==> src/rtl/beat_interval_tracker.sv <==
// Beat interval tracker: measures tick intervals between debounced beats,
// averages the recent history and latches the tempo from an external lookup.
module beat_interval_tracker #(
  parameter int unsigned MIN_INTERVAL = 23529,
  parameter int unsigned MAX_INTERVAL = 193548,
  parameter int unsigned AVG_LOG2     = 2
) (
  input  logic        clk,
  input  logic        rst_n,
  input  logic        enable,
  input  logic        tick_en,
  input  logic        beat_in,
  input  logic [7:0]  bpm_in,
  output logic [31:0] interval_out,
  output logic        interval_valid,
  output logic [7:0]  bpm_out,
  output logic        bpm_locked
);

  localparam int CW    = 18;
  localparam int DEPTH = 1 << AVG_LOG2;
  localparam int SUM_W = CW + AVG_LOG2;
  localparam int FW    = AVG_LOG2 + 1;

  localparam logic [CW-1:0] MIN_C = CW'(MIN_INTERVAL);
  localparam logic [CW-1:0] MAX_C = CW'(MAX_INTERVAL);
  localparam logic [FW-1:0] FULL  = FW'(DEPTH);

  typedef enum logic [1:0] {
    IDLE,
    ARMED,
    MEASURE,
    CONVERT
  } state_t;

  state_t state_q, state_d;

  logic [CW-1:0]             cnt_q, cnt_d;
  logic [DEPTH-1:0][CW-1:0]  hist_q, hist_d, hist_sh;
  logic [FW-1:0]             fill_q, fill_d, fill_inc;
  logic                      beat_dly_q;
  logic [31:0]               ivl_q, ivl_d;
  logic [7:0]                bpm_q, bpm_d;
  logic                      locked_q, locked_d;
  logic [SUM_W-1:0]          sum;
  logic [CW-1:0]             avg;
  logic                      beat_edge;
  logic                      accept;
  logic                      timeout;

  assign beat_edge = beat_in & ~beat_dly_q;
  assign accept    = (state_q == MEASURE) && beat_edge && (cnt_q >= MIN_C);
  assign timeout   = (state_q == MEASURE) && (cnt_q >= MAX_C);
  assign fill_inc  = (fill_q == FULL) ? fill_q : fill_q + 1'b1;

  // History as it will look once the current count is pushed in.
  always_comb begin
    hist_sh[0] = cnt_q;
    for (int i = 1; i < DEPTH; i++) begin
      hist_sh[i] = hist_q[i-1];
    end
    sum = '0;
    for (int i = 0; i < DEPTH; i++) begin
      sum = sum + SUM_W'(hist_sh[i]);
    end
  end

  assign avg = CW'(sum >> AVG_LOG2);

  always_comb begin
    state_d  = state_q;
    cnt_d    = cnt_q;
    hist_d   = hist_q;
    fill_d   = fill_q;
    ivl_d    = ivl_q;
    bpm_d    = bpm_q;
    locked_d = locked_q;
    if (!enable) begin
      state_d  = IDLE;
      cnt_d    = '0;
      hist_d   = '0;
      fill_d   = '0;
      locked_d = 1'b0;
    end else begin
      unique case (state_q)
        IDLE: begin
          state_d = ARMED;
          cnt_d   = '0;
        end
        ARMED: begin
          if (beat_edge) begin
            cnt_d   = '0;
            state_d = MEASURE;
          end
        end
        MEASURE: begin
          // An accepted beat wins over a coincident timeout.
          if (accept) begin
            hist_d  = hist_sh;
            fill_d  = fill_inc;
            cnt_d   = '0;
            ivl_d   = (fill_inc == FULL) ? 32'(avg) : 32'(cnt_q);
            state_d = CONVERT;
          end else if (timeout) begin
            hist_d   = '0;
            fill_d   = '0;
            locked_d = 1'b0;
            cnt_d    = '0;
            state_d  = ARMED;
          end else if (tick_en) begin
            cnt_d = cnt_q + 1'b1;
          end
        end
        CONVERT: begin
          bpm_d    = bpm_in;
          locked_d = (fill_q == FULL);
          state_d  = MEASURE;
          if (tick_en) begin
            cnt_d = cnt_q + 1'b1;
          end
        end
        default: state_d = IDLE;
      endcase
    end
  end

  always_ff @(posedge clk or negedge rst_n) begin
    if (!rst_n) begin
      state_q    <= IDLE;
      cnt_q      <= '0;
      hist_q     <= '0;
      fill_q     <= '0;
      beat_dly_q <= 1'b0;
      ivl_q      <= '0;
      bpm_q      <= '0;
      locked_q   <= 1'b0;
    end else begin
      state_q    <= state_d;
      cnt_q      <= cnt_d;
      hist_q     <= hist_d;
      fill_q     <= fill_d;
      beat_dly_q <= beat_in;
      ivl_q      <= ivl_d;
      bpm_q      <= bpm_d;
      locked_q   <= locked_d;
    end
  end

  assign interval_out   = ivl_q;
  assign interval_valid = (state_q == CONVERT);
  assign bpm_out        = bpm_q;
  assign bpm_locked     = locked_q;

endmodule

==> config.mk <==
export PLATFORM = ihp-sg13g2
export DESIGN_NAME = beat_interval_tracker
export DESIGN_NICKNAME = d
export VERILOG_FILES = /design/src/rtl/beat_interval_tracker.sv
export SDC_FILE = /design/constraint.sdc
export NUM_CORES = 1
export LEC_CHECK = 0
export BUFFER_PORTS_ARGS = -buffer_cell sg13g2_buf_2
export CAP_MARGIN = 20
export CELL_PAD_IN_SITES_DETAIL_PLACEMENT = 1
export CELL_PAD_IN_SITES_GLOBAL_PLACEMENT = 2
export CORE_MARGIN = 24
export CORE_UTILIZATION = 39
export CTS_CLUSTER_SIZE = 6
export DETAILED_ROUTE_END_ITERATION = 16
export PLACE_DENSITY = 0.89
export RECOVER_POWER = 100
export SETUP_SLACK_MARGIN = 0.02
export SKIP_CTS_REPAIR_TIMING = 1
export SYNTH_ARGS = -nofsm -noshare
export SYNTH_HDL_FRONTEND = slang
export SYNTH_SLANG_ARGS = --single-unit
==> constraint.sdc <==
create_clock -name clk -period 4.6 [get_ports clk]
set_clock_uncertainty 0.2 [all_clocks]
set_input_delay 0.23 -clock clk [delete_from_list [all_inputs] [get_ports clk]]
set_output_delay 0.23 -clock clk [all_outputs]
set_load 0.01 [all_outputs]
# Yosys cells after proc, flatten, opt, wreduce, memory -nomap -nowiden
# Cells that the tools add are included.
# Widths: inputs -> output; s select.
op_classes:
  add_sub_neg: 5
  n_lt_le_gt_ge: 2
  n_eq_ne: 12
  n_mux: 25
  bitwise_logic: 2
  n_reduce_logical: 9
op_table:
  columns: ["op", "n"]
  rows:
  - ["$mux 54", 4]
  - ["$mux 18", 6]
  - ["$pmux 18 s4", 1]
  - ["$add 19x18->20", 1]
  - ["$add 20x18->20", 1]
  - ["$add 18x18->19", 1]
  - ["$add 18x1->18 const B", 1]
  - ["$ge 18x15->1 const B", 1]
  - ["$ge 18x18->1 const B", 1]
  - ["$mux 3", 5]
  - ["$ne 3x3->1 const B", 3]
  - ["$mux 2", 4]
  - ["$pmux 2 s4", 1]
  - ["$eq 3x3->1 const B", 2]
  - ["$ne 3x1->1 const B", 2]
  - ["$reduce_and 2->1", 3]
  - ["$reduce_and 3->1", 2]
  - ["$eq 2x2->1 const B", 2]
  - ["$ne 4x4->1 const B", 1]
  - ["$add 3x1->3 const B", 1]
  - ["$logic_and 1x1->1", 3]
  - ["$mux 1", 3]
  - ["$eq 2x1->1 const B", 1]
  - ["$logic_not 2->1", 1]
  - ["4 further kinds", 4]
word_totals:
  register_bits: 119
  inputBits: 13
  output_inout_bits: 42
  elab_cells: 65

# Depth between registers and ports, before layout
# Gate-level depths: netlist of run 1.
depth:
  depth_word: 7
  mapped_depth: 16
  depth_no_buf: 12

# Least setup slack after synthesis of run 1
# No wires, ideal clock.
synth_timing:
  path_type: "register -> register"
  startpoint: "reg hist_q[21] (netlist bit)"
  endpoint: "reg ivl_q[16] (netlist: interval_out[16])"
  setup_time_ns: 0.129
  arrival_ns: 1.843
  required_ns: 4.271
  slack_ns: 2.428
  path_stages_with_launch: 14
  path_buffers: 1
  synth_period_minus_slack_ns: 2.172
  cell_sequence: "dfrbpq_1 buf_16 or2_1 a221oi_1 xnor2_1 a221oi_1 or4_1 a21o_1 a221oi_1 nand2b_2 nand2b_2 a21o_1 a221oi_1 a21oi_1"
synth_between:
  elab_chain_cells: 3
synth_lines:
  columns: ["element", "line", "source"]
  rows:
  - ["start, declared", "39", "logic [DEPTH-1:0][CW-1:0] hist_q, hist_d, hist_sh;"]
  - ["start signal, assigned", "140", "hist_q <= hist_d;"]
  - ["$add 19x18->20", "64", "sum = sum + SUM_W'(hist_sh[i]);"]
  - ["$add 20x18->20", "64", null]
  - ["$mux 18", "102", "ivl_d = (fill_inc == FULL) ? 32'(avg) : 32'(cnt_q);"]
  - ["end signal, assigned", "143", "ivl_q <= ivl_d;"]
  - ["end, declared", "42", "logic [31:0] ivl_q, ivl_d;"]
# Every way passes these cells.
# A chain may end at the register's enable or synchronous reset.

# Final worst setup path of run 1
layout_timing:
  startpoint: "reg cnt_q[1]"
  endpoint: "reg ivl_q[14] (netlist: interval_out[14])"
layout_between:
  elab_chain_cells: 4
  word_cells_on_any_way: 7
  cone_classes: "3 x add/sub; 1 x order compare; 1 x mux; 2 x reduce/logical"
layout_lines:
  columns: ["element", "line", "source"]
  rows:
  - ["start, declared", "38", "logic [CW-1:0] cnt_q, cnt_d;"]
  - ["start signal, assigned", "139", "cnt_q <= cnt_d;"]
  - ["$add 18x18->19", "64", null]
  - ["$add 19x18->20", "64", null]
  - ["$add 20x18->20", "64", null]
  - ["$mux 18", "102", null]
# Parallel ways exist; a longest one is shown, timed or not.

==> results of run 1 <==
[stage by stage]
stage          area [um2]  std cells  setup slack (ps)  power (uW)
2_1_floorplan       12600        858              2430        1360
3_3_place_gp        12500        874              2010        1420
3_5_place_dp        12500        874              1990        1420
4_1_cts             13300        898              1970        2230
5_1_grt             13400        909              1650        2280
6_report            13400        909              1990        2220
[worst min-delay path, cell delays in order]
cell    delay, ps
buf_2          80
inv_1          40
nor4_1         40
a21o_1         80
[kinds of logic (layout without fill, tap and decap cells)]
kind of cell	after synthesis	count (layout)
simple gates	248	248
compound gates	223	223
buf+inv	157	208
mux	13	13
xor+xnor	98	98
flops	105	105
other cells	1	14
[worst paths after layout]
kind	startpoint	to	slack, ps
setup / recovery	cnt_q[1]	interval_out[14]	1990
hold / removal	tick_en	cnt_q[0]	1
setup reg to reg	cnt_q[1]	interval_out[14]	1990
hold reg to reg	interval_out[5]	interval_out[5]	80
max in group asynchronous	rst_n	hist_q[0]	2760
min in group asynchronous	rst_n	hist_q[8]	430
[state kept, by name (all words and copies together) (netlist names)]
name and count:
interval_out 18, bpm_out 8, fill_q 3, beat_dly_q 1, hist_q 54, state_q 2, bpm_locked 1, cnt_q 18
[cell usage in the layout (no fill, tap or decap), types with 22 or more instances in the layout]
master	netlist	layout
dfrbpq_1	105	105
buf_1	56	86
inv_1	78	85
xnor2_1	80	80
o21ai_1	67	67
nand2_1	64	64
a22oi_1	63	63
nor2_1	60	60
a21oi_1	58	58
a21o_1	22	22
[where the power goes]
part           switching (uW)  internal (uW)
Combinational            66.5           46.0
Clock                     277            526
Sequential               16.1           1280
Total                     359           1860
[cell type report]
class,count,share of cell area (%)
clock buffers,17,5.57
repair buffers,106,6.58
tie cells,14,0.756
flip-flops and latches,105,38.3
clock inverters,7,0.283
multi-input cells,582,45.4
inverters,78,3.16
[layer usage]
layer / wire length (um) / GRT usage (%) / vias up
Metal4: 301 / 0 / 0
Metal1: - / - / 3009
Metal5: 0 / 0 / -
Metal2: 13200 / 15.3 / 2529
Metal3: 9950 / 9.50 / 43
==> key figures, run 1 <==
Outcome
  • Status: finished, violations left
  • Failing checks: fanout limit

Synth
  • Post-synthesis simple-gate area fraction: 17.4%
  • Xor-xnor portion of the synthesized cell area: 11.4%
  • Commonest cells in the netlist: dfrbpq_1 (105), xnor2_1 (80), inv_1 (78)
  • Largest family of logic cells by synthesized area: compound AO/OA/AOI/OAI gates
  • Most used standard cell by instance count after synthesis: dfrbpq_1
  • Synthesized area: 12500 um2
  • Synth top area share: 41.3%
  • Syn. warnings: 1
  • Post-synthesis mux area share: 1.89%
  • Compound-Gate Fraction of Synth Area: 18.4%
  • Number of register bits inferred by synthesis: 105
  • Dominant cells by area after synthesis: dfrbpq_1 (41%), xnor2_1 (9.3%), a22oi_1 (5.5%), o21ai_1 (4.9%), a21oi_1 (4.2%)
  • Yosys cell types: 33
  • Area leader, netlist: dfrbpq_1
  • Sequential area share after synthesis: 41.3%
  • Ys flop type: dfrbpq_1
  • Gate Count Post-Synth: 845
  • Synthesized area per cell: 14.7 um2

Die
  • Core ar.: 31000 um2
  • Die Y: 227 um
  • Initial Utilization: 40.1%
  • # IOs: 55
  • Die X: 227 um
  • Die area: 51400 um2
  • Num tapcells: 0
  • Rows: 46

GRT
  • Antenna violations before repair: 0
  • Total track usage: 6.05%
  • Global-route wire length before repair: 37000 um
  • Vias in the first global route: 5879
  • Largest net degree at the start of global routing: 17
  • Total global routing overflow: 0

Critical path
  • Crit path max-delay cell type: a221oi_1
  • WP data arrival: 2580 ps
  • Levels on crit path: 13
  • FF-to-FF path depth: 13
  • Worst Path Buf+Inv: 1
  • Worst path required time: 4570 ps
  • Critical-path cell list: buf_1 > xor2_1 > xnor2_1 > mux2_1 > a21o_1 > a21oi_1 > nand2_1 > a221oi_1 > nand3b_1 > nand2_1 > a22oi_1 > xnor2_1 > o21ai_1
  • Setup CP Type: flip-flop to flip-flop
  • Crit-path max cell delay: 300 ps
  • Delay-heaviest family, CP: compound AO/OA/AOI/OAI gates
  • Crit path max fanout: 6
  • Setup crit end kind: flip-flop
  • CP Launch Type: flip-flop

STA
  • Slew Limit Headroom: 79.6%
  • Final setup fails: 0
  • Final worst path period share: 56.7%
  • Hold Violations, Final: 0
  • Hold WS: 1.40 ps
  • Final min period: 2610 ps
  • Fmax: 384 MHz
  • Max-fanout violation count: 1
  • RSZ-0062 raised after global routing: no
  • Sum of negative setup slack: 0 ps
  • Max-slew violation count: 0
  • Worst Tran Pin Value: 512 ps

Power and ir drop
  • Power Density: 165 nW/um2
  • Maximum vdd drop: 0.00311 V
  • Pleak: 1.08 uW

Finish
  • Fillers: 2179
  • Register area: 5140 um2
  • Fin util: 43.3%
  • Antenna cells: 0
  • Syn-to-layout area delta: 7.95%
  • Final net count: 917
  • Multi-input gate area: 6100 um2
  • Share of layout cells above drive strength 1: 3.08%

Clock tree
  • TritonCTS clock tree: built
  • Worst skew pair latency: 310 ps
  • Num CTS Buffers: 17
  • Max H-tree Level: 4
  • Clock Tree Buf Depth: 2
  • Clk slew on worst S/H paths: 30 ps
  • Clock sink count: 105
  • Clk root buf: buf_8

Placed design
  • Routability congestion estimate: 0.532
  • DP Wirelength: 18000 um
  • Number of port buffers: 40

Route
  • Post-route DRC: 0
  • DR WL/cell: 25.8 um
  • Pre-antenna DRT Iters: 4
  • Final ANT Viol Nets: 0
  • Post-Route WL: 23500 um
  • Total number of vias: 5581
  • DRC marker count from the first detailed-route iteration: 257
  • Vias per inst: 6.14

Min path
  • Hold depth: 4
  • Hold Path Class: input port to flip-flop

Job
  • Max-cap viol count: 0
Note: power is estimated with default switching activity, not from simulation.
==> run 2: changes to the inputs <==
ABC_AREA = 1   (was default)
PLACE_DENSITY = 0.91   (was 0.89)
clock period = 2.5 ns   (was 4.6 ns; I/O delays follow)
==> key figures, run 2 <==
Die
  • Die X: 219 um (-3.6%)
  • # IOs: 55 (unchanged)
  • Core ar.: 28300 um2 (-8.7%)
  • Num tapcells: 0 (unchanged)
  • Die area: 47800 um2 (-7.0%)
  • Initial Utilization: 40.1% (-0.041 points)
  • Rows: 44 (-4.3%)
  • Die Y: 219 um (-3.6%)

Synth
  • Sequential area share after synthesis: 45.3% (+4.0 points)
  • Commonest cells in the netlist: nand2_1 (131), dfrbpq_1 (105), inv_1 (96)
  • Synthesized area: 11400 um2 (-8.8%)
  • Ys flop type: dfrbpq_1
  • Dominant cells by area after synthesis: dfrbpq_1 (45%), nand2_1 (8.4%), xnor2_1 (7.3%), o21ai_1 (6.9%), inv_1 (4.6%)
  • Area leader, netlist: dfrbpq_1
  • Syn. warnings: 1 (unchanged)
  • Yosys cell types: 28 (-15%)
  • Number of register bits inferred by synthesis: 105 (unchanged)
  • Most used standard cell by instance count after synthesis: nand2_1
  • Gate Count Post-Synth: 809 (-4.3%)
  • Synth top area share: 45.3% (+4.0 points)
  • Synthesized area per cell: 14.0 um2 (-4.8%)

Route
  • DR WL/cell: 25.4 um (-1.8%)
  • Final ANT Viol Nets: 0 (unchanged)
  • Vias per inst: 5.80 (-5.5%)
  • Total number of vias: 5459 (-2.2%)
  • Pre-antenna DRT Iters: 4 (unchanged)
  • Post-route DRC: 0 (unchanged)
  • Post-Route WL: 23900 um (+1.7%)
  • DR WL Metal4: 317 um (+5.3%)
  • WL Metal2: 13100 um (-0.94%)
  • Metal3 Routed Length: 10500 um (+5.1%)
  • DRC marker count from the first detailed-route iteration: 198 (-23%)

Critical path
  • Setup CP Type: flip-flop to flip-flop
  • Crit path max-delay cell type: dfrbpq_2
  • Crit-path most repeated cell: nand2_2
  • Delay-heaviest family, CP: simple AND/OR/NAND/NOR gates
  • CP Launch Type: flip-flop
  • WP data arrival: 2510 ps (-70 ps)
  • Crit path max fanout: 4 (-2)
  • Crit-path max cell delay: 200 ps (-100 ps)
  • Worst Path Buf+Inv: 2 (+1)
  • Setup crit end kind: flip-flop
  • Worst path required time: 2480 ps (-2090 ps)

STA
  • Fmax: 396 MHz (+3.3%)
  • Hold WS: 89.3 ps (+87.9 ps)
  • Slew Limit Headroom: 87.6% (+8.0 points)
  • Final min period: 2520 ps (-84.2 ps)
  • Max-slew violation count: 0 (unchanged)
  • RSZ-0062 raised after global routing: yes
  • Hold Violations, Final: 0 (unchanged)
  • Final WS setup: -22.9 ps (-2020 ps)
  • Max-fanout violation count: 1 (unchanged)
  • Sum of negative setup slack: -57.2 ps (-57.2 ps)
  • Final worst path period share: 101% (+44 points)
  • Final setup fails: 3 (+3)
  • Worst Tran Pin Value: 312 ps (-200 ps)

GRT
  • Total global routing overflow: 0 (unchanged)
  • Total track usage: 6.61% (+0.56 points)
  • Global-route wire length before repair: 37000 um (about the same)
  • Largest net degree at the start of global routing: 17 (unchanged)
  • Vias in the first global route: 5847 (-0.54%)
  • Antenna violations before repair: 0 (unchanged)

Power and ir drop
  • Clock share of power: 35.9% (-0.3 points)
  • Power Density: 314 nW/um2 (+91%)
  • Sw power: 685 uW (+91%)
  • Switching share of total power: 16.6% (+0.43 points)
  • Maximum vdd drop: 0.00484 V (+55%)
  • Internal power: 3430 uW (+85%)
  • Pleak: 0.925 uW (-14%)
  • Tot Pwr: 4110 uW (+86%)
  • Comb power frac: 5.8% (+0.7 points)
  • Power share of the sequential group: 58.2% (-0.5 points)

Clock tree
  • TritonCTS clock tree: built
  • Clock Tree Buf Depth: 2 (unchanged)
  • Max H-tree Level: 4 (unchanged)
  • Clk slew on worst S/H paths: 30 ps (about the same)
  • Worst skew pair latency: 310 ps (about the same)
  • Clock sink count: 105 (unchanged)
  • Clk root buf: buf_8
  • Num CTS Buffers: 17 (unchanged)

Outcome
  • Failing checks: fanout limit, setup timing
  • Status: finished, violations left

Placed design
  • Placed Cells incl. Taps: 888 (+1.6%)
  • Number of port buffers: 40 (unchanged)
  • DP Wirelength: 18500 um (+2.8%)
  • Routability congestion estimate: 0.512 (-3.8%)

Finish
  • Syn-to-layout area delta: 15.3%
  • Most common cell after layout, fill and taps aside: nand2_1
  • Fin cells: 941 (+3.5%)
  • Antenna cells: 0 (unchanged)
  • Fin util: 46.2% (+2.9 points)
  • Biggest register: hist_q
  • Max reg flops: 54 (unchanged)
  • Most frequent cells in the layout: nand2_1 (118), buf_1 (109), dfrbpq_1 (100), inv_1 (98), o21ai_1 (86)
  • Share of layout cells above drive strength 1: 9.88% (+6.8 points)
  • Final net count: 949 (+3.5%)

Job
  • Max-cap viol count: 0 (unchanged)

Min path
  • Hold Path Class: flip-flop to flip-flop
run 2: changes by cell type in the layout (fill, tap and decap cells not counted), sizes merged, moves of 13 or more:
| cell | change |
|---|---|
| a21oi | -16 |
| a221oi | -13 |
| a22oi | -54 |
| and2 | -20 |
| and3 | -19 |
| buf | +27 |
| inv | +23 |
| nand2 | +94 |
| nor2b | +17 |
| o21ai | +19 |
| or2 | -16 |
| xnor2 | -23 |
| xor2 | -16 |
run 2: routing by layer:
layer / vias to the layer above / GRT usage (%) / part of all wire (%)
Metal4: 0 / 0 / 1.3
Metal1: 2912 / - / -
Metal5: - / 0 / 0
Metal2: 2493 / 15.9 / 55
Metal3: 54 / 11.1 / 44
run 2: cell type report:
cell class	instances	area, um2
fill	2035	15200
multi-input combinational	563	5380
tie	14	102
sequential	105	5150
timing repair buffer	134	1100
clock inverter	7	38.1
inverter	101	572
clock buffer	17	749
run 2: cells by family (layout without fill, tap and decap cells):
| kind of cell | count (synthesis) | in the layout | synth area share [%] |
|---|---|---|---|
| and+or+nand+nor | 338 | 338 | 24.4 |
| AOI/OAI and AO/OA | 158 | 158 | 13.5 |
| buffers and inverters | 140 | 259 | 7.92 |
| DFF | 105 | 105 | 45.3 |
| xor gates and xnor gates | 59 | 59 | 7.54 |
| muxes | 8 | 8 | 1.28 |
| other | 1 | 14 | 0.0639 |
run 2: worst min-delay path, stage by stage, from the launching register on:
cell and delay [ps]:
dfrbpq_1 180, nand2_1 40, o21ai_1 40
run 2: final timing paths:
path | start | end | slack (ps) | depth (start not counted)
worst max-delay path | hist_q[1] | interval_out[17] | -20 | 30
worst min-delay path | hist_q[22] | hist_q[40] | 90 | 2
worst max register to register | hist_q[1] | interval_out[17] | -20 | 30
worst min register to register | hist_q[22] | hist_q[40] | 90 | 2
max in group asynchronous | rst_n | hist_q[37] | 1070 | 5
min in group asynchronous | rst_n | hist_q[16] | 270 | 2
run 2: stage by stage:
stage	setup WS, ps	instance area, um2
after detailed placement	-86.2	12000
after global routing	-268	13100
after floorplan	177	11500
after CTS	-157	12800
final	-22.9	13100
after global placement	18.1	12000
run 2: power by group through the flow:
stage | registers [uW] | logic, uW | clock network [uW]
CTS | 2390 | 239 | 1510
finish | 2400 | 240 | 1480
detailed placement | 2410 | 240 | 0
global route | 2400 | 265 | 1560
floorplan | 2420 | 102 | 0
global placement | 2410 | 229 | 0
==> run 3: changes to the inputs <==
CTS_BUF_LIST = sg13g2_buf_4 sg13g2_buf_8   (was default)
clock period = 2.55 ns   (was 2.5 ns; I/O delays follow)
==> key figures, run 3 (synthesis results as in run 2) <==
Clock tree
  • Clock Tree Buf Depth: 2 (unchanged)
  • Clock sink count: 105 (unchanged)
  • Worst skew pair latency: 240 ps (-70 ps)
  • Clk slew on worst S/H paths: 30 ps (about the same)
  • Clk root buf: buf_8
  • TritonCTS clock tree: built
  • Num CTS Buffers: 17 (unchanged)
  • Max H-tree Level: 4 (unchanged)

Critical path
  • Crit-path max cell delay: 220 ps (+20 ps)
  • Setup crit end kind: flip-flop
  • CP Launch Type: flip-flop
  • Setup CP Type: flip-flop to flip-flop
  • Worst path required time: 2470 ps (about the same)
  • WP data arrival: 2500 ps (about the same)
  • Crit-path most repeated cell: nand2_2
  • R2R setup slack: -20 ps (about the same)
  • Crit path max-delay cell type: dfrbpq_2
  • Crit path max fanout: 4 (unchanged)

STA
  • Worst Tran Pin Value: 284 ps (-28.3 ps)
  • Final worst path period share: 101% (about the same)
  • Final min period: 2570 ps (+51.7 ps)
  • Fmax: 388 MHz (-2.0%)
  • RSZ-0062 raised after global routing: yes
  • Slew Limit Headroom: 88.7% (+1.1 points)
  • Max-slew violation count: 0 (unchanged)
  • Hold Violations, Final: 0 (unchanged)
  • Final setup fails: 2 (-1)
  • Sum of negative setup slack: -39.1 ps (+18.1 ps)
  • Final WS setup: -24.6 ps (-1.72 ps)
  • Max-fanout violation count: 1 (unchanged)

Outcome
  • Status: finished, violations left
  • Failing checks: fanout limit, setup timing

Power and ir drop
  • Pleak: 0.936 uW (+1.3%)
  • Power Density: 274 nW/um2 (-13%)
  • Maximum vdd drop: 0.00378 V (-22%)

GRT
  • Global-route wire length before repair: 36800 um (-0.53%)
  • Antenna violations before repair: 0 (unchanged)
  • Largest net degree at the start of global routing: 17 (unchanged)
  • Total track usage: 6.59% (-0.014 points)
  • Total global routing overflow: 0 (unchanged)
  • Vias in the first global route: 5765 (-1.4%)

Placed design
  • DP Worst Slack: -121 ps (-34.5 ps)
  • Number of port buffers: 40 (unchanged)
  • Routability congestion estimate: 0.514 (+0.33%)
  • DP Wirelength: 18500 um (+0.25%)

Finish
  • Fin util: 44.8% (-1.4 points)
  • Most common cell after layout, fill and taps aside: nand2_1
  • Max reg flops: 54 (unchanged)
  • Multi-input gate area: 5370 um2 (about the same)
  • Register area: 5150 um2 (unchanged)
  • Antenna cells: 0 (unchanged)
  • Final net count: 945 (-0.42%)
  • Biggest register: hist_q
  • Syn-to-layout area delta: 11.9%
  • Fillers: 2079 (+2.2%)
  • Share of layout cells above drive strength 1: 9.28% (-0.60 points)
  • Most frequent cells in the layout: nand2_1 (121), buf_1 (108), inv_1 (100), dfrbpq_1 (100), o21ai_1 (86)

Die
  • Die X: 219 um (unchanged)
  • Rows: 44 (unchanged)
  • Core ar.: 28300 um2 (unchanged)
  • Die area: 47800 um2 (unchanged)
  • Die Y: 219 um (unchanged)
  • Initial Utilization: 40.1% (unchanged)
  • Num tapcells: 0 (unchanged)
  • # IOs: 55 (unchanged)

Route
  • Final ANT Viol Nets: 0 (unchanged)
  • Metal3 Routed Length: 10600 um (+1.1%)
  • Vias per inst: 5.80 (about the same)
  • Pre-antenna DRT Iters: 4 (unchanged)
  • DR WL Metal4: 373 um (+18%)
  • Total number of vias: 5432 (-0.49%)
  • Post-route DRC: 0 (unchanged)
  • DRC marker count from the first detailed-route iteration: 159 (-20%)
  • DR WL/cell: 25.2 um (-0.77%)
  • WL Metal2: 12700 um (-3.4%)
  • Post-Route WL: 23600 um (-1.2%)

Min path
  • Hold Path Class: input port to flip-flop

Job
  • Max-cap viol count: 0 (unchanged)
run 3: cell types whose count changed in the layout (fill, tap and decap cells not counted), sizes merged:
cell / previous run / this run
dlygate4sd3: 12 / 11
buf: 139 / 136
run 3: stage by stage:
step | area [um2] | total power, uW | cells | hold slack, ps
after floorplan | 11500 | 2470 | 822 | -40.3
after global placement | 11900 | 2580 | 883 | 26.8
after detailed placement | 11900 | 2590 | 883 | 27.8
after CTS | 12400 | 3500 | 907 | -235
after global routing | 12700 | 3590 | 937 | 50.0
final | 12700 | 3490 | 937 | 40.3
run 3: area by class of cell:
class	count	share of cell area, %
timing repair buffer	130	8.41
clock buffer	17	3.16
multi-input combinational	563	42.3
clock inverter	7	0.300
tie	14	0.800
inverter	101	4.47
sequential	105	40.6
run 3: path summary, 6_finish.rpt:
kind | from | endpoint | cells after the start
max | hist_q[2] | interval_out[16] | 30
min reg2reg | hist_q[36] | hist_q[36] | 2
max in group asynchronous | rst_n | interval_out[6] | 4
max reg2reg | hist_q[2] | interval_out[16] | 30
min in group asynchronous | rst_n | cnt_q[7] | 2
min | tick_en | cnt_q[1] | 5
run 3: worst max-delay path, delay by kind of cell (launching register included):
kind / cells / cell delay, ps
AND/OR/NAND/NOR: 25 / 1480
buffers and inverters: 1 / 100
flip-flops: 1 / 220
XOR/XNOR: 2 / 210
AO/OA/AOI/OAI: 2 / 240
run 3: power breakdown:
| part | internal, uW | switching [uW] |
|---|---|---|
| logic | 90.3 | 135 |
| clock network | 495 | 419 |
| registers | 2320 | 29.3 |
| total | 2900 | 584 |
run 3: routing by layer:
layer   up-vias  share of wire, %  global-route usage (%)
Metal1     2899                 -                       -
Metal4        0               1.6                  0.0367
Metal5        -                 0                       0
Metal3       51                45                    10.9
Metal2     2482                54                    15.9
